==> src/rtl/spi_master_arbiter.sv <==
// Round-robin arbiter sharing one SPI master among several clients, with a
// per-transaction timeout and a CS-idle guard gap before the next launch.
module spi_master_arbiter #(
   parameter int REQUESTERS   = 4,
   parameter int PACK_LENGTH  = 8,
   parameter int GUARD_CLKS   = 4,
   parameter int TIMEOUT_CLKS = 1024
) (
   input  logic                              IN_CLOCK,
   input  logic                              IN_RESET,
   input  logic [REQUESTERS-1:0]             IN_REQ,
   input  logic [REQUESTERS*PACK_LENGTH-1:0] IN_REQ_DATA,
   output logic [REQUESTERS-1:0]             OUT_GRANT,
   output logic [REQUESTERS-1:0]             OUT_ACK,
   output logic [PACK_LENGTH-1:0]            OUT_RESP_DATA,
   output logic                              OUT_ERROR,
   output logic                              OUT_BUSY,
   output logic                              OUT_LAUNCH,
   output logic [PACK_LENGTH-1:0]            OUT_MASTER_DATA,
   input  logic                              IN_CS,
   input  logic [PACK_LENGTH-1:0]            IN_MASTER_RECEIVE_DATA,
   input  logic                              IN_MASTER_ACTION_DONE
);

   // state       | meaning
   // S_IDLE      | no transaction; arbitrate among IN_REQ from r_ptr upward
   // S_LAUNCH    | OUT_LAUNCH held high until the master pulls CS low
   // S_WAIT_DONE | waiting for a fresh rising edge of the master's done
   // S_RESP      | issue OUT_ACK/OUT_RESP_DATA/OUT_ERROR, advance r_ptr
   // S_GUARD     | count GUARD_CLKS cycles of CS high before re-arbitrating

   localparam int IW = (REQUESTERS > 1) ? $clog2(REQUESTERS) : 1;
   localparam int TW = (TIMEOUT_CLKS > 1) ? $clog2(TIMEOUT_CLKS) : 1;
   localparam int GW = 8;

   localparam logic [TW-1:0] TMO_LOAD   = TW'(TIMEOUT_CLKS - 1);
   localparam logic [GW-1:0] GUARD_LOAD = GW'(GUARD_CLKS);
   localparam logic [IW-1:0] LAST_IDX   = IW'(REQUESTERS - 1);
   localparam logic [IW:0]   NREQ       = (IW+1)'(REQUESTERS);

   typedef enum logic [2:0] {
      S_IDLE,
      S_LAUNCH,
      S_WAIT_DONE,
      S_RESP,
      S_GUARD
   } state_t;

   state_t                  r_state;
   logic [IW-1:0]           r_ptr;
   logic [IW-1:0]           r_gidx;
   logic [TW-1:0]           r_tmo;
   logic [GW-1:0]           r_guard;
   logic                    r_done_d;
   logic                    r_err;
   logic [PACK_LENGTH-1:0]  r_rx;

   logic [2*REQUESTERS-1:0] w_dbl;
   logic [REQUESTERS-1:0]   w_rot;
   logic [IW-1:0]           w_off;
   logic [IW:0]             w_sum;
   logic [IW:0]             w_wrap;
   logic [IW-1:0]           w_pick;
   logic                    w_req_any;
   logic [REQUESTERS-1:0]   w_onehot;
   logic [PACK_LENGTH-1:0]  w_tx;
   logic                    w_done_rise;

   // Rotate requests so bit 0 is the client at r_ptr; the lowest set bit wins.
   always_comb begin
      w_dbl     = {IN_REQ, IN_REQ} >> r_ptr;
      w_rot     = w_dbl[REQUESTERS-1:0];
      w_off     = '0;
      w_req_any = 1'b0;
      for (int k = REQUESTERS - 1; k >= 0; k--) begin
         if (w_rot[k]) begin
            w_off     = IW'(k);
            w_req_any = 1'b1;
         end
      end
      w_sum  = {1'b0, r_ptr} + {1'b0, w_off};
      w_wrap = w_sum - NREQ;
      w_pick = (w_sum >= NREQ) ? w_wrap[IW-1:0] : w_sum[IW-1:0];
      w_onehot = '0;
      w_tx     = '0;
      for (int k = 0; k < REQUESTERS; k++) begin
         if (w_pick == IW'(k)) begin
            w_onehot[k] = 1'b1;
            w_tx        = IN_REQ_DATA[k*PACK_LENGTH +: PACK_LENGTH];
         end
      end
   end

   assign w_done_rise = IN_MASTER_ACTION_DONE & ~r_done_d;

   always_ff @(posedge IN_CLOCK) begin
      if (IN_RESET) begin
         r_state         <= S_IDLE;
         r_ptr           <= '0;
         r_gidx          <= '0;
         r_tmo           <= '0;
         r_guard         <= '0;
         r_done_d        <= 1'b0;
         r_err           <= 1'b0;
         r_rx            <= '0;
         OUT_GRANT       <= '0;
         OUT_ACK         <= '0;
         OUT_RESP_DATA   <= '0;
         OUT_ERROR       <= 1'b0;
         OUT_BUSY        <= 1'b0;
         OUT_LAUNCH      <= 1'b0;
         OUT_MASTER_DATA <= '0;
      end else begin
         r_done_d  <= IN_MASTER_ACTION_DONE;
         OUT_ACK   <= '0;
         OUT_ERROR <= 1'b0;
         case (r_state)
            S_IDLE: begin
               if (w_req_any) begin
                  OUT_GRANT       <= w_onehot;
                  OUT_MASTER_DATA <= w_tx;
                  OUT_LAUNCH      <= 1'b1;
                  OUT_BUSY        <= 1'b1;
                  r_gidx          <= w_pick;
                  r_tmo           <= TMO_LOAD;
                  r_err           <= 1'b0;
                  r_state         <= S_LAUNCH;
               end
            end
            S_LAUNCH: begin
               if (r_tmo == '0) begin
                  OUT_LAUNCH <= 1'b0;
                  r_rx       <= '0;
                  r_err      <= 1'b1;
                  r_state    <= S_RESP;
               end else begin
                  r_tmo <= r_tmo - 1'b1;
                  if (!IN_CS) begin
                     OUT_LAUNCH <= 1'b0;
                     r_state    <= S_WAIT_DONE;
                  end
               end
            end
            S_WAIT_DONE: begin
               // A completed transfer wins over a timeout landing on the same cycle.
               if (w_done_rise) begin
                  r_rx    <= IN_MASTER_RECEIVE_DATA;
                  r_state <= S_RESP;
               end else if (r_tmo == '0) begin
                  r_rx    <= '0;
                  r_err   <= 1'b1;
                  r_state <= S_RESP;
               end else begin
                  r_tmo <= r_tmo - 1'b1;
               end
            end
            S_RESP: begin
               OUT_ACK       <= OUT_GRANT;
               OUT_RESP_DATA <= r_rx;
               OUT_ERROR     <= r_err;
               OUT_GRANT     <= '0;
               r_ptr         <= (r_gidx == LAST_IDX) ? '0 : r_gidx + 1'b1;
               r_guard       <= GUARD_LOAD;
               r_state       <= S_GUARD;
            end
            S_GUARD: begin
               if (IN_CS) begin
                  if (r_guard == GW'(1)) begin
                     OUT_BUSY <= 1'b0;
                     r_state  <= S_IDLE;
                  end else begin
                     r_guard <= r_guard - 1'b1;
                  end
               end
            end
            default: begin
               OUT_BUSY   <= 1'b0;
               OUT_LAUNCH <= 1'b0;
               OUT_GRANT  <= '0;
               r_state    <= S_IDLE;
            end
         endcase
      end
   end

endmodule
==> config.mk <==
export PLATFORM = asap7
export DESIGN_NAME = spi_master_arbiter
export DESIGN_NICKNAME = d
export VERILOG_FILES = /design/src/rtl/spi_master_arbiter.sv
export SDC_FILE = /design/constraint.sdc
export NUM_CORES = 1
export LEC_CHECK = 0
export ABC_AREA = 0
export BUFFER_PORTS_ARGS = -buffer_cell BUFx3_ASAP7_75t_R
export CAP_MARGIN = 25
export CORE_MARGIN = 1.2
export CORE_UTILIZATION = 55
export CORNER = TC
export CTS_CLUSTER_SIZE = 10
export DETAILED_ROUTE_END_ITERATION = 6
export PLACE_DENSITY = 0.87
export SLEW_MARGIN = 20
export SYNTH_ARGS = -nofsm -noshare
export SYNTH_HDL_FRONTEND = slang
export SYNTH_SLANG_ARGS = --single-unit
==> constraint.sdc <==
# times in ps, capacitances in fF
create_clock -name IN_CLOCK -period 330 [get_ports IN_CLOCK]
set_input_delay 16.5 -clock IN_CLOCK [delete_from_list [all_inputs] [get_ports IN_CLOCK]]
set_output_delay 16.5 -clock IN_CLOCK [all_outputs]
set_load 5 [all_outputs]
==> summary.md, run 1 <==
| Metric | Value |
|---|---|
| Post_cts resized | `0` |
| Routability cong. | `0.558` |
| Worst Path Max Fanout | `19` |
| Sequential fraction of the synthesis area | `35.9%` |
| CTS tree | `done` |
| GR Util M2 | `19.8%` |
| Post CTS Setup Buffer Count | `0` |
| M3 usage in global routing | `18.5%` |
| Crit path DAT | `365 ps` |
| Max_slew headroom | `54.0%` |
| Power per cell area | `17100 mW/mm^2` |
| Via density | `7.02` |
| First-pass GRT wire length | `1.69 mm` |
| Syn avg cell area | `0.125 um^2` |
| Max H-tree Level | `3` |
| HPWL after DPL | `778 um` |
| Share of layout cells above drive strength 1 | `44.4%` |
| Buf+Inv Stages, Crit Path | `1` |
| Min Clock Period, post-route | `305 ps` |
| TritonCTS Sinks | `62` |
| Crit path max-delay family | `simple AND/OR/NAND/NOR gates` |
| HP Class | `in -> reg` |
| Mapped Area | `50.3 um^2` |
| Die area | `143 um^2` |
| Non-filler instance count after layout | `577` |
| Total negative slack | `0 ps` |
| Pin count of the biggest net entering global routing | `34` |
| Vias | `4050` |
| Final cycle utilization of the critical path | `92.4%` |
| IO Port Bufs | `74` |
| Leak Pwr | `56.9 nW` |
| Routed Antenna Nets | `0` |
| Die Ht | `12.0 um` |
| Rows | `34` |
| Critical path class | `reg -> reg` |
| Hold Buf Count CTS | `24` |
| Synthesis-stage register bit count | `62` |
| DRC errors left | `0` |
| Fillers | `448` |
| Max-Cap Viols | `0` |
| Final wirelength | `1.06 mm` |
| Startpoint Class | `flip-flop` |
| Dpl cell area | `57.9 um^2` |
| Max IR drop VDD | `5.88 mV` |
| DRT iter0 DRCs | `83` |
| Die Span X | `12.0 um` |
| Gr usage total | `9.17%` |
| DRT Pass-1 Iters | `4` |
| Largest stage delay on the critical path | `83 ps` |
| Area growth from synthesis to layout | `22.2%` |
| Synth Instances | `403` |
| Worst setup EP type | `flip-flop` |
| Avg WL per Cell | `1.84 um` |
| Least-Margin Pin Slew | `147 ps` |
| Clock Latency Late Sink | `63 ps` |
| Status | `complete, no violations` |
| Diode count | `0` |
| Root buffer cell | `BUFx2` |
| Fin. max-slew vios | `0` |
| Req. time, crit path | `390 ps` |
| Worst-path clk slew | `34 ps` |
| Overflow after GRT | `0` |
| Number of global-route vias before repair | `3877` |
| Max Clock Skew | `6.41 ps` |
| Final design area excluding fillers | `61.5 um^2` |
| Max stage delay cell, worst path | `DFFHQNx1` |
| Num CTS Buffers | `9` |
| Final-stage net count | `552` |
| RSZ-0062 raised after global routing | `no` |
| CORE AREA | `87.2 um^2` |
| Synth cell types | `37` |
| Final Hold Vio Count | `0` |
| Critical-path cell list | `BUFx3 > AND3x1 > NAND2x1 > AO21x1 > OR3x1 > OA21x2` |
| Syn_nets | `451` |
| Initial Utilization | `57.7%` |
| GRT M4 Usage | `2.63%` |
| Max clock buf depth | `2` |
| Fmax | `3280 MHz` |
| Final setup vio count | `0` |
| Core Util, Final | `70.5%` |
| Hold_ws | `4.75 ps` |
| YS warnings | `1` |
| Top Usage Layer GRT | `M2` |
| I/O pins | `75` |
| # placed instances | `534` |
-- flip-flops by register name, indices dropped and copies added (netlist names) --
signal,flops
OUT_LAUNCH,1
r_done_d,1
OUT_GRANT,4
OUT_ERROR,1
r_ptr,2
r_guard,8
r_tmo,10
r_err,1
OUT_RESP_DATA,8
OUT_ACK,4
OUT_BUSY,1
OUT_MASTER_DATA,8
r_state,3
r_gidx,2
r_rx,8
-- routing by layer --
layer	up-vias	routed length, um	share of wire (%)
M7	-	0	0
M6	0	0	0
M5	0	73	6.9
M4	61	115	11
M3	279	501	47
M2	2106	369	35
M1	1604	-	-
-- cell usage in the layout, fill, tap and decap left out, types with 2 or more instances in the layout --
cell,count
OR2x2,2
NAND2x1,23
DFFHQNx1,62
AOI211x1,3
AND2x2,33
BUFx10,3
OR3x1,18
AND4x1,9
OA211x2,16
BUFx4f,2
AND5x1,3
AOI21x1,12
AO22x1,9
XNOR2x2,4
OA21x2,33
AND3x1,26
XNOR2x1,2
BUFx3,86
AO221x1,4
OAI21x1,6
AO21x1,23
XOR2x2,2
NOR2x1,12
INVx1,52
AO32x1,14
BUFx2,37
-- stage by stage --
| stage | total power, mW | worst slack, ps |
|---|---|---|
| after floorplan | 0.812 | 40.7 |
| after global placement | 0.887 | 44.3 |
| after detailed placement | 0.895 | 36.4 |
| after CTS | 1.05 | 31.0 |
| after global routing | 1.09 | 16.2 |
| final | 1.05 | 25.0 |
-- cells in the mapped netlist, drive strengths merged --
library cell  number  share of area, %
DFFHQN            62                36
INV               52               4.5
AND2              33               5.7
OA21              33               6.7
AND3              27               4.9
BUF               24               4.1
AO21              23               4.0
NAND2             23               4.0
OR3               18               3.1
OA211             16               3.7
AO32              14               3.2
AOI21             12               2.8
NOR2              12               2.1
AND4               9               1.8
AO22               9               2.3
OAI21              6               1.4
XNOR2              6               2.0
AO221              4               1.2
AND5               3              0.70
AOI211             3               1.0
XOR2               3              0.99
NAND3              2              0.90
NOR3               2              0.90
OR2                2              0.35
AO33               1              0.29
AOI221             1              0.41
OA22               1              0.29
OAI22              1              0.29
OR4                1              0.23
-- worst reg2reg max path, stage by stage (launching register included) --
cell	delay, ps
DFFHQNx1	83
BUFx3	36
AND3x1	33
NAND2x1	54
AO21x1	41
OR3x1	31
OA21x2	26
-- worst paths after layout --
path / slack (ps) / cells after the start / endpoint / startpoint
worst max-delay path: 25 / 6 / OUT_MASTER_DATA[6] / r_state[2]
worst min-delay path: 5 / 4 / OUT_MASTER_DATA[0] / IN_REQ_DATA[24]
worst max register to register: 25 / 6 / OUT_MASTER_DATA[6] / r_state[2]
worst min register to register: 59 / 1 / r_err / r_err
-- power by group --
| group | switching [mW] | internal (mW) |
|---|---|---|
| clock | 0.0802 | 0.0801 |
| combinational | 0.281 | 0.255 |
| sequential | 0.0378 | 0.320 |
-- final cells by class --
type / instances / area [um^2] / area share, %
inverter: 52 / 2.27 / 3.70
sequential: 62 / 18.1 / 29.4
multi-input combinational: 265 / 27.9 / 45.3
tap: 68 / 1.98 / 3.23
clock buffer: 15 / 1.57 / 2.56
clock inverter: 1 / 0.0729 / 0.119
timing repair buffer: 114 / 9.64 / 15.7
-- kinds of logic (layout without fill, tap and decap cells) --
kind of cell,after synthesis,after routing,synth area share (%)
flip-flops,62,62,35.9
XOR/XNOR,9,9,2.96
AND/OR/NAND/NOR,132,132,24.8
buffers and inverters,76,182,8.67
AO/OA/AOI/OAI,124,124,27.7
(Power assumes the default switching activity.)
==> run 2: changes to the inputs <==
--- a/config.mk
+++ b/config.mk
@@ -11,9 +11,11 @@
 export CORE_MARGIN = 1.2
 export CORE_UTILIZATION = 55
 export CORNER = TC
+export CTS_BUF_LIST = BUFx16f_ASAP7_75t_R
 export CTS_CLUSTER_SIZE = 10
 export DETAILED_ROUTE_END_ITERATION = 6
 export PLACE_DENSITY = 0.87
+export REMOVE_ABC_BUFFERS = 1
 export SLEW_MARGIN = 20
 export SYNTH_ARGS = -nofsm -noshare
 export SYNTH_HDL_FRONTEND = slang
==> summary.md, run 2 (synthesized netlist as in run 1, its figures left out) <==
| Metric | Value |
|---|---|
| Number of global-route vias before repair | `3589` |
| Gr usage total | `8.78%` |
| IO Port Bufs | `74` |
| Max clock buf depth | `2` |
| M4 wire len | `98 um` |
| Clock power share | `26.4%` |
| Initial Utilization | `57.7%` |
| Largest stage delay on the critical path | `78 ps` |
| Most common cell after layout, fill and taps aside | `BUFx3` |
| TritonCTS Sinks | `62` |
| HP Class | `in -> reg` |
| Max_slew headroom | `60.4%` |
| Core Util, Final | `70.6%` |
| Post CTS Setup Buffer Count | `0` |
| Overflow after GRT | `0` |
| First-pass GRT wire length | `1.61 mm` |
| CORE AREA | `87.2 um^2` |
| Startpoint Class | `flip-flop` |
| Via density | `7.08` |
| Flop2flop setup slack | `30 ps` |
| Diode count | `0` |
| Clock Latency Late Sink | `47 ps` |
| Final-stage net count | `526` |
| Worst Path Max Fanout | `9` |
| Die Ht | `12.0 um` |
| Max H-tree Level | `3` |
| Crit path max-delay family | `simple AND/OR/NAND/NOR gates` |
| Fmax | `3330 MHz` |
| Highest routed layer | `M5` |
| Num CTS Buffers | `9` |
| Req. time, crit path | `363 ps` |
| Max reg flops | `10` |
| Fin. max-slew vios | `0` |
| Final cycle utilization of the critical path | `90.9%` |
| Hold depth | `3` |
| Vias | `3899` |
| Cell mode on critical path | `OA21x2` |
| Routability cong. | `0.559` |
| Routed Antenna Nets | `0` |
| Final setup vio count | `0` |
| Die Span X | `12.0 um` |
| Final design area excluding fillers | `61.6 um^2` |
| CP Depth | `7` |
| Comb pwr share | `43.3%` |
| DRC errors left | `0` |
| Least-Margin Pin Slew | `127 ps` |
| Worst setup EP type | `flip-flop` |
| Min Clock Period, post-route | `300 ps` |
| Max-Cap Viols | `0` |
| Internal power | `0.791 mW` |
| Worst Reg2Reg Path Length in Cells | `7` |
| Power per cell area | `19800 mW/mm^2` |
| Die area | `143 um^2` |
| DR WL M3 | `487 um` |
| Most frequent cells in the layout | `BUFx3 (85), DFFHQNx1 (62), INVx1 (52), AND2x2 (33), OA21x2 (33)` |
| Max Clock Skew | `3.48 ps` |
| Dpl cell area | `57.8 um^2` |
| Switching Power | `0.426 mW` |
| Final Hold Vio Count | `0` |
| Post-route setup slack | `30.1 ps` |
| Share of layout cells above drive strength 1 | `41.4%` |
| Leak Pwr | `58.7 nW` |
| DRT Pass-1 Iters | `3` |
| Area growth from synthesis to layout | `22.4%` |
| Pin count of the biggest net entering global routing | `47` |
| Total negative slack | `0 ps` |
| Sequential share of power | `30.3%` |
| Critical path class | `reg -> reg` |
| Worst-path clk slew | `10 ps` |
| Max IR drop VDD | `6.95 mV` |
| Fillers | `406` |
| Avg WL per Cell | `1.84 um` |
| Buf+Inv Stages, Crit Path | `1` |
| Max stage delay cell, worst path | `DFFHQNx1` |
| Rows | `34` |
| I/O pins | `75` |
| Biggest register | `r_tmo` |
| CTS tree | `done` |
| Status | `complete, no violations` |
| Wl on M2 | `360 um` |
| RSZ-0062 raised after global routing | `no` |
| DRT iter0 DRCs | `69` |
| Sw Ratio | `35.0%` |
| Critical-path cell list | `BUFx3 > OA21x2 > OAI21x1 > NOR3x2 > AND5x1 > XNOR2x1 > OA21x2` |
| Total Power | `1.22 mW` |
| Final wirelength | `1.01 mm` |
| Root buffer cell | `BUFx16f` |
| Place WS | `27.2 ps` |
| Crit path DAT | `333 ps` |
| HPWL after DPL | `752 um` |
run 2: cell count changes in the layout (fill, tap and decap cells not counted), moves of 2 or more:
cell,before,now
BUFx2,37,2
BUFx4f,2,0
BUFx16f,0,10
BUFx10,3,0
INVx2,0,3
run 2: worst paths after layout:
path                                  from        end
worst max-delay path            r_state[1]   r_tmo[7]
worst min-delay path             IN_REQ[1]  r_gidx[1]
worst max register to register  r_state[1]   r_tmo[7]
worst min register to register       r_err      r_err
run 2: layout make-up:
class	instances	area [um^2]	area share [%]
Sequential cell	62	18.1	29.4
Timing Repair Buffer	88	7.73	12.6
Clock inverter	6	0.423	0.687
Inverter	52	2.27	3.69
Multi-Input combinational cell	265	27.9	45.3
Clock buffer	10	3.21	5.21
Tap cell	68	1.98	3.22
run 2: metrics by stage:
step | hold WS [ps] | cells
2_1_floorplan | 11.2 | 379
3_3_place_gp | 42.6 | 533
3_5_place_dp | 42.9 | 533
4_1_cts | 4.86 | 551
5_1_grt | 5.42 | 551
6_report | 6.51 | 551
run 2: tightest hold or removal path, stage by stage:
cell     delay [ps]
BUFx3            18
OA22x2           21
AOI21x1           9
run 2: layer usage:
metal / up-vias / GRT usage [%]
M4: 55 / 3.61
M1: 1553 / -
M2: 2073 / 18.8
M5: 0 / 3.40
M3: 218 / 17.2
M6: 0 / 0
M7: - / 0
run 2: repair_timing:
action | 4_1_cts | 5_1_grt
gates resized for setup | 0 | 0
endpoints found under the hold margin | 6 | 0
hold buffers | 2 | 0
run 2: power groups by stage:
stage               Combinational [mW]  Clock [mW]  Sequential, mW
floorplan                        0.407           0           0.375
global placement                 0.516           0           0.372
detailed placement               0.523           0           0.374
CTS                              0.525       0.321           0.368
global route                     0.548       0.329           0.372
finish                           0.527       0.321           0.369
==> run 3: changes to the inputs <==
--- a/config.mk
+++ b/config.mk
@@ -5,7 +5,7 @@
 export SDC_FILE = /design/constraint.sdc
 export NUM_CORES = 1
 export LEC_CHECK = 0
-export ABC_AREA = 0
+export ABC_AREA = 1
 export BUFFER_PORTS_ARGS = -buffer_cell BUFx3_ASAP7_75t_R
 export CAP_MARGIN = 25
 export CORE_MARGIN = 1.2
==> constraint.sdc (replaced) <==
# times in ps, capacitances in fF
create_clock -name IN_CLOCK -period 330 [get_ports IN_CLOCK]
set_input_delay 82.5 -clock IN_CLOCK [delete_from_list [all_inputs] [get_ports IN_CLOCK]]
set_output_delay 82.5 -clock IN_CLOCK [all_outputs]
set_load 5 [all_outputs]
==> summary.md, run 3 <==
| Metric | Value |
|---|---|
| Status | `finished, violations left` |
| Failing checks | `setup timing` |
| Top-count cell post-synth | `INVx1` |
| Gr usage total | `9.46%` |
| Total negative slack | `-100 ps` |
| Final setup vio count | `16` |
| Number of global-route vias before repair | `3984` |
| Initial Utilization | `57.2%` |
| Least-Margin Pin Slew | `90.2 ps` |
| CORE AREA | `91.9 um^2` |
| RSZ-0062 raised after global routing | `yes` |
| Fin. max-slew vios | `0` |
| Synthesis-stage register bit count | `62` |
| Fillers | `401` |
| Num CTS Buffers | `9` |
| Startpoint Class | `flip-flop` |
| Synth top cells by count | `INVx1 (73), DFFHQNx1 (62), AOI21x1 (49), NAND2x1 (44), NOR2x1 (32)` |
| HP Class | `reg -> reg` |
| HPWL after DPL | `833 um` |
| Area growth from synthesis to layout | `32.2%` |
| Min Clock Period, post-route | `342 ps` |
| Overflow after GRT | `0` |
| Most common cell after layout, fill and taps aside | `BUFx3` |
| Place WS | `-17.5 ps` |
| Worst setup EP type | `flip-flop` |
| IO Port Bufs | `74` |
| Rows | `35` |
| Core Util, Final | `75.6%` |
| Final-stage net count | `602` |
| Post-synth ARST share | `0%` |
| Max H-tree Level | `3` |
| Die area | `148 um^2` |
| TritonCTS Sinks | `62` |
| Most frequent cells in the layout | `BUFx3 (106), INVx1 (72), DFFHQNx1 (62), AOI21x1 (49), NAND2x1 (38)` |
| DRT iter0 DRCs | `91` |
| YS warnings | `1` |
| CTS tree | `done` |
| Non-filler instance count after layout | `629` |
| Req. time, crit path | `363 ps` |
| I/O pins | `75` |
| Synth Instances | `436` |
| Max reg flops | `10` |
| # placed instances | `600` |
| Max clock buf depth | `2` |
| Max_slew headroom | `71.8%` |
| Clock Latency Late Sink | `48 ps` |
| Multi-input gate area | `30.1 um^2` |
| Share of layout cells above drive strength 1 | `33.6%` |
| Leak Pwr | `66.8 nW` |
| Final wirelength | `1.14 mm` |
| Final Hold Vio Count | `0` |
| Mapped Area | `52.5 um^2` |
| Routability cong. | `0.575` |
| Pin count of the biggest net entering global routing | `21` |
| Critical path class | `reg -> reg` |
| FF+latch area | `18.1 um^2` |
| Sequential fraction of the synthesis area | `34.4%` |
| Root buffer cell | `BUFx16f` |
| Via density | `6.45` |
| Worst Path Max Fanout | `8` |
| DRT Pass-1 Iters | `4` |
| Diode count | `0` |
| Fmax | `2930 MHz` |
| First-pass GRT wire length | `1.83 mm` |
| Die Ht | `12.2 um` |
| DRC errors left | `0` |
| Vias | `4054` |
| Max Clock Skew | `4.80 ps` |
| Yosys top cell area share | `34.4%` |
| Worst-path clk slew | `12 ps` |
| Crit path DAT | `374 ps` |
| Top post-synthesis cells by area | `DFFHQNx1 (34%), AOI21x1 (11%), NAND2x1 (7.3%), INVx1 (6.1%), OAI21x1 (5.8%)` |
| Die Span X | `12.2 um` |
| Final cycle utilization of the critical path | `104%` |
| Biggest register | `r_tmo` |
| Avg WL per Cell | `1.81 um` |
| Synth cell types | `32` |
| Post-route setup slack | `-11.8 ps` |
| Area leader, netlist | `DFFHQNx1` |
| Max IR drop VDD | `6.54 mV` |
| Routed Antenna Nets | `0` |
| Power per cell area | `20400 mW/mm^2` |
| Syn avg cell area | `0.120 um^2` |
| Hold Buf Count CTS | `0` |
| Flop2flop setup slack | `-12 ps` |
| Prevailing post-synth register cell | `DFFHQNx1` |
| Max-Cap Viols | `0` |
==> run 3: path summary, 6_finish.rpt <==
path | startpoint | end | cells after the start
setup / recovery | r_ptr[0] | OUT_MASTER_DATA[4] | 14
hold / removal | OUT_GRANT[3] | OUT_GRANT[3] | 1
setup reg to reg | r_ptr[0] | OUT_MASTER_DATA[4] | 14
hold reg to reg | OUT_GRANT[3] | OUT_GRANT[3] | 1
==> run 3: cell families (layout without fill, tap and decap cells) <==
| kind of cell | count (synthesis) | count (layout) | synth area share [%] |
|---|---|---|---|
| flops | 62 | 62 | 34.4 |
| buf+inv | 94 | 217 | 9.38 |
| xor+xnor | 5 | 5 | 1.53 |
| compound gates | 134 | 134 | 28.9 |
| simple gates | 141 | 141 | 25.7 |
==> run 3: what timing repair did <==
| item | CTS | global route |
|---|---|---|
| setup endpoints to repair | 17 | 35 |
| pin swaps | 14 | 11 |
| cloned | 1 | 1 |
| setup buffers | 7 | 4 |
| gates resized for setup | 11 | 10 |
==> run 3: metal layers <==
metal  up-vias  GRT usage (%)  wire length (um)
M5           0           2.66                40
M1        1658              -                 -
M7           -              0                 0
M2        2125           19.2               396
M6           0              0                 0
M3         225           19.5               565
M4          46           4.79               136
==> run 3: critical path, cell delays in order, from the launching register on <==
cell,delay [ps]
DFFHQNx1,57
BUFx6f,29
INVx6,14
NAND2x2,12
AOI21x1,19
NOR2x2,18
NAND2x2,22
INVx2,14
AOI21x1,24
BUFx6f,24
OAI21x1,12
AOI21x1,18
BUFx6f,25
AOI22x1,14
AOI21x1,14
==> run 3: through the flow <==
| step | instance area [um^2] | total power, mW | hold WS [ps] |
|---|---|---|---|
| floorplan | 51.2 | 0.863 | 49.9 |
| global placement | 63.4 | 1.03 | 50.7 |
| detailed placement | 63.4 | 1.04 | 51.9 |
| CTS | 68.6 | 1.40 | 52.6 |
| global route | 69.5 | 1.46 | 53.1 |
| finish | 69.5 | 1.41 | 52.1 |
==> run 3: cell type report <==
class                           count  area share (%)
Clock inverter                      6            1.20
Sequential cell                    62            26.0
Clock buffer                       10            4.62
Inverter                           79            5.29
Multi-Input combinational cell    280            43.3
Tap cell                           70            2.94
Timing Repair Buffer              122            16.6
==> run 3: power by group <==
part	switching (mW)	total [mW]	internal, mW
clock	0.121	0.340	0.219
sequential	0.0428	0.371	0.328
combinational	0.398	0.704	0.306
total	0.562	1.41	0.852
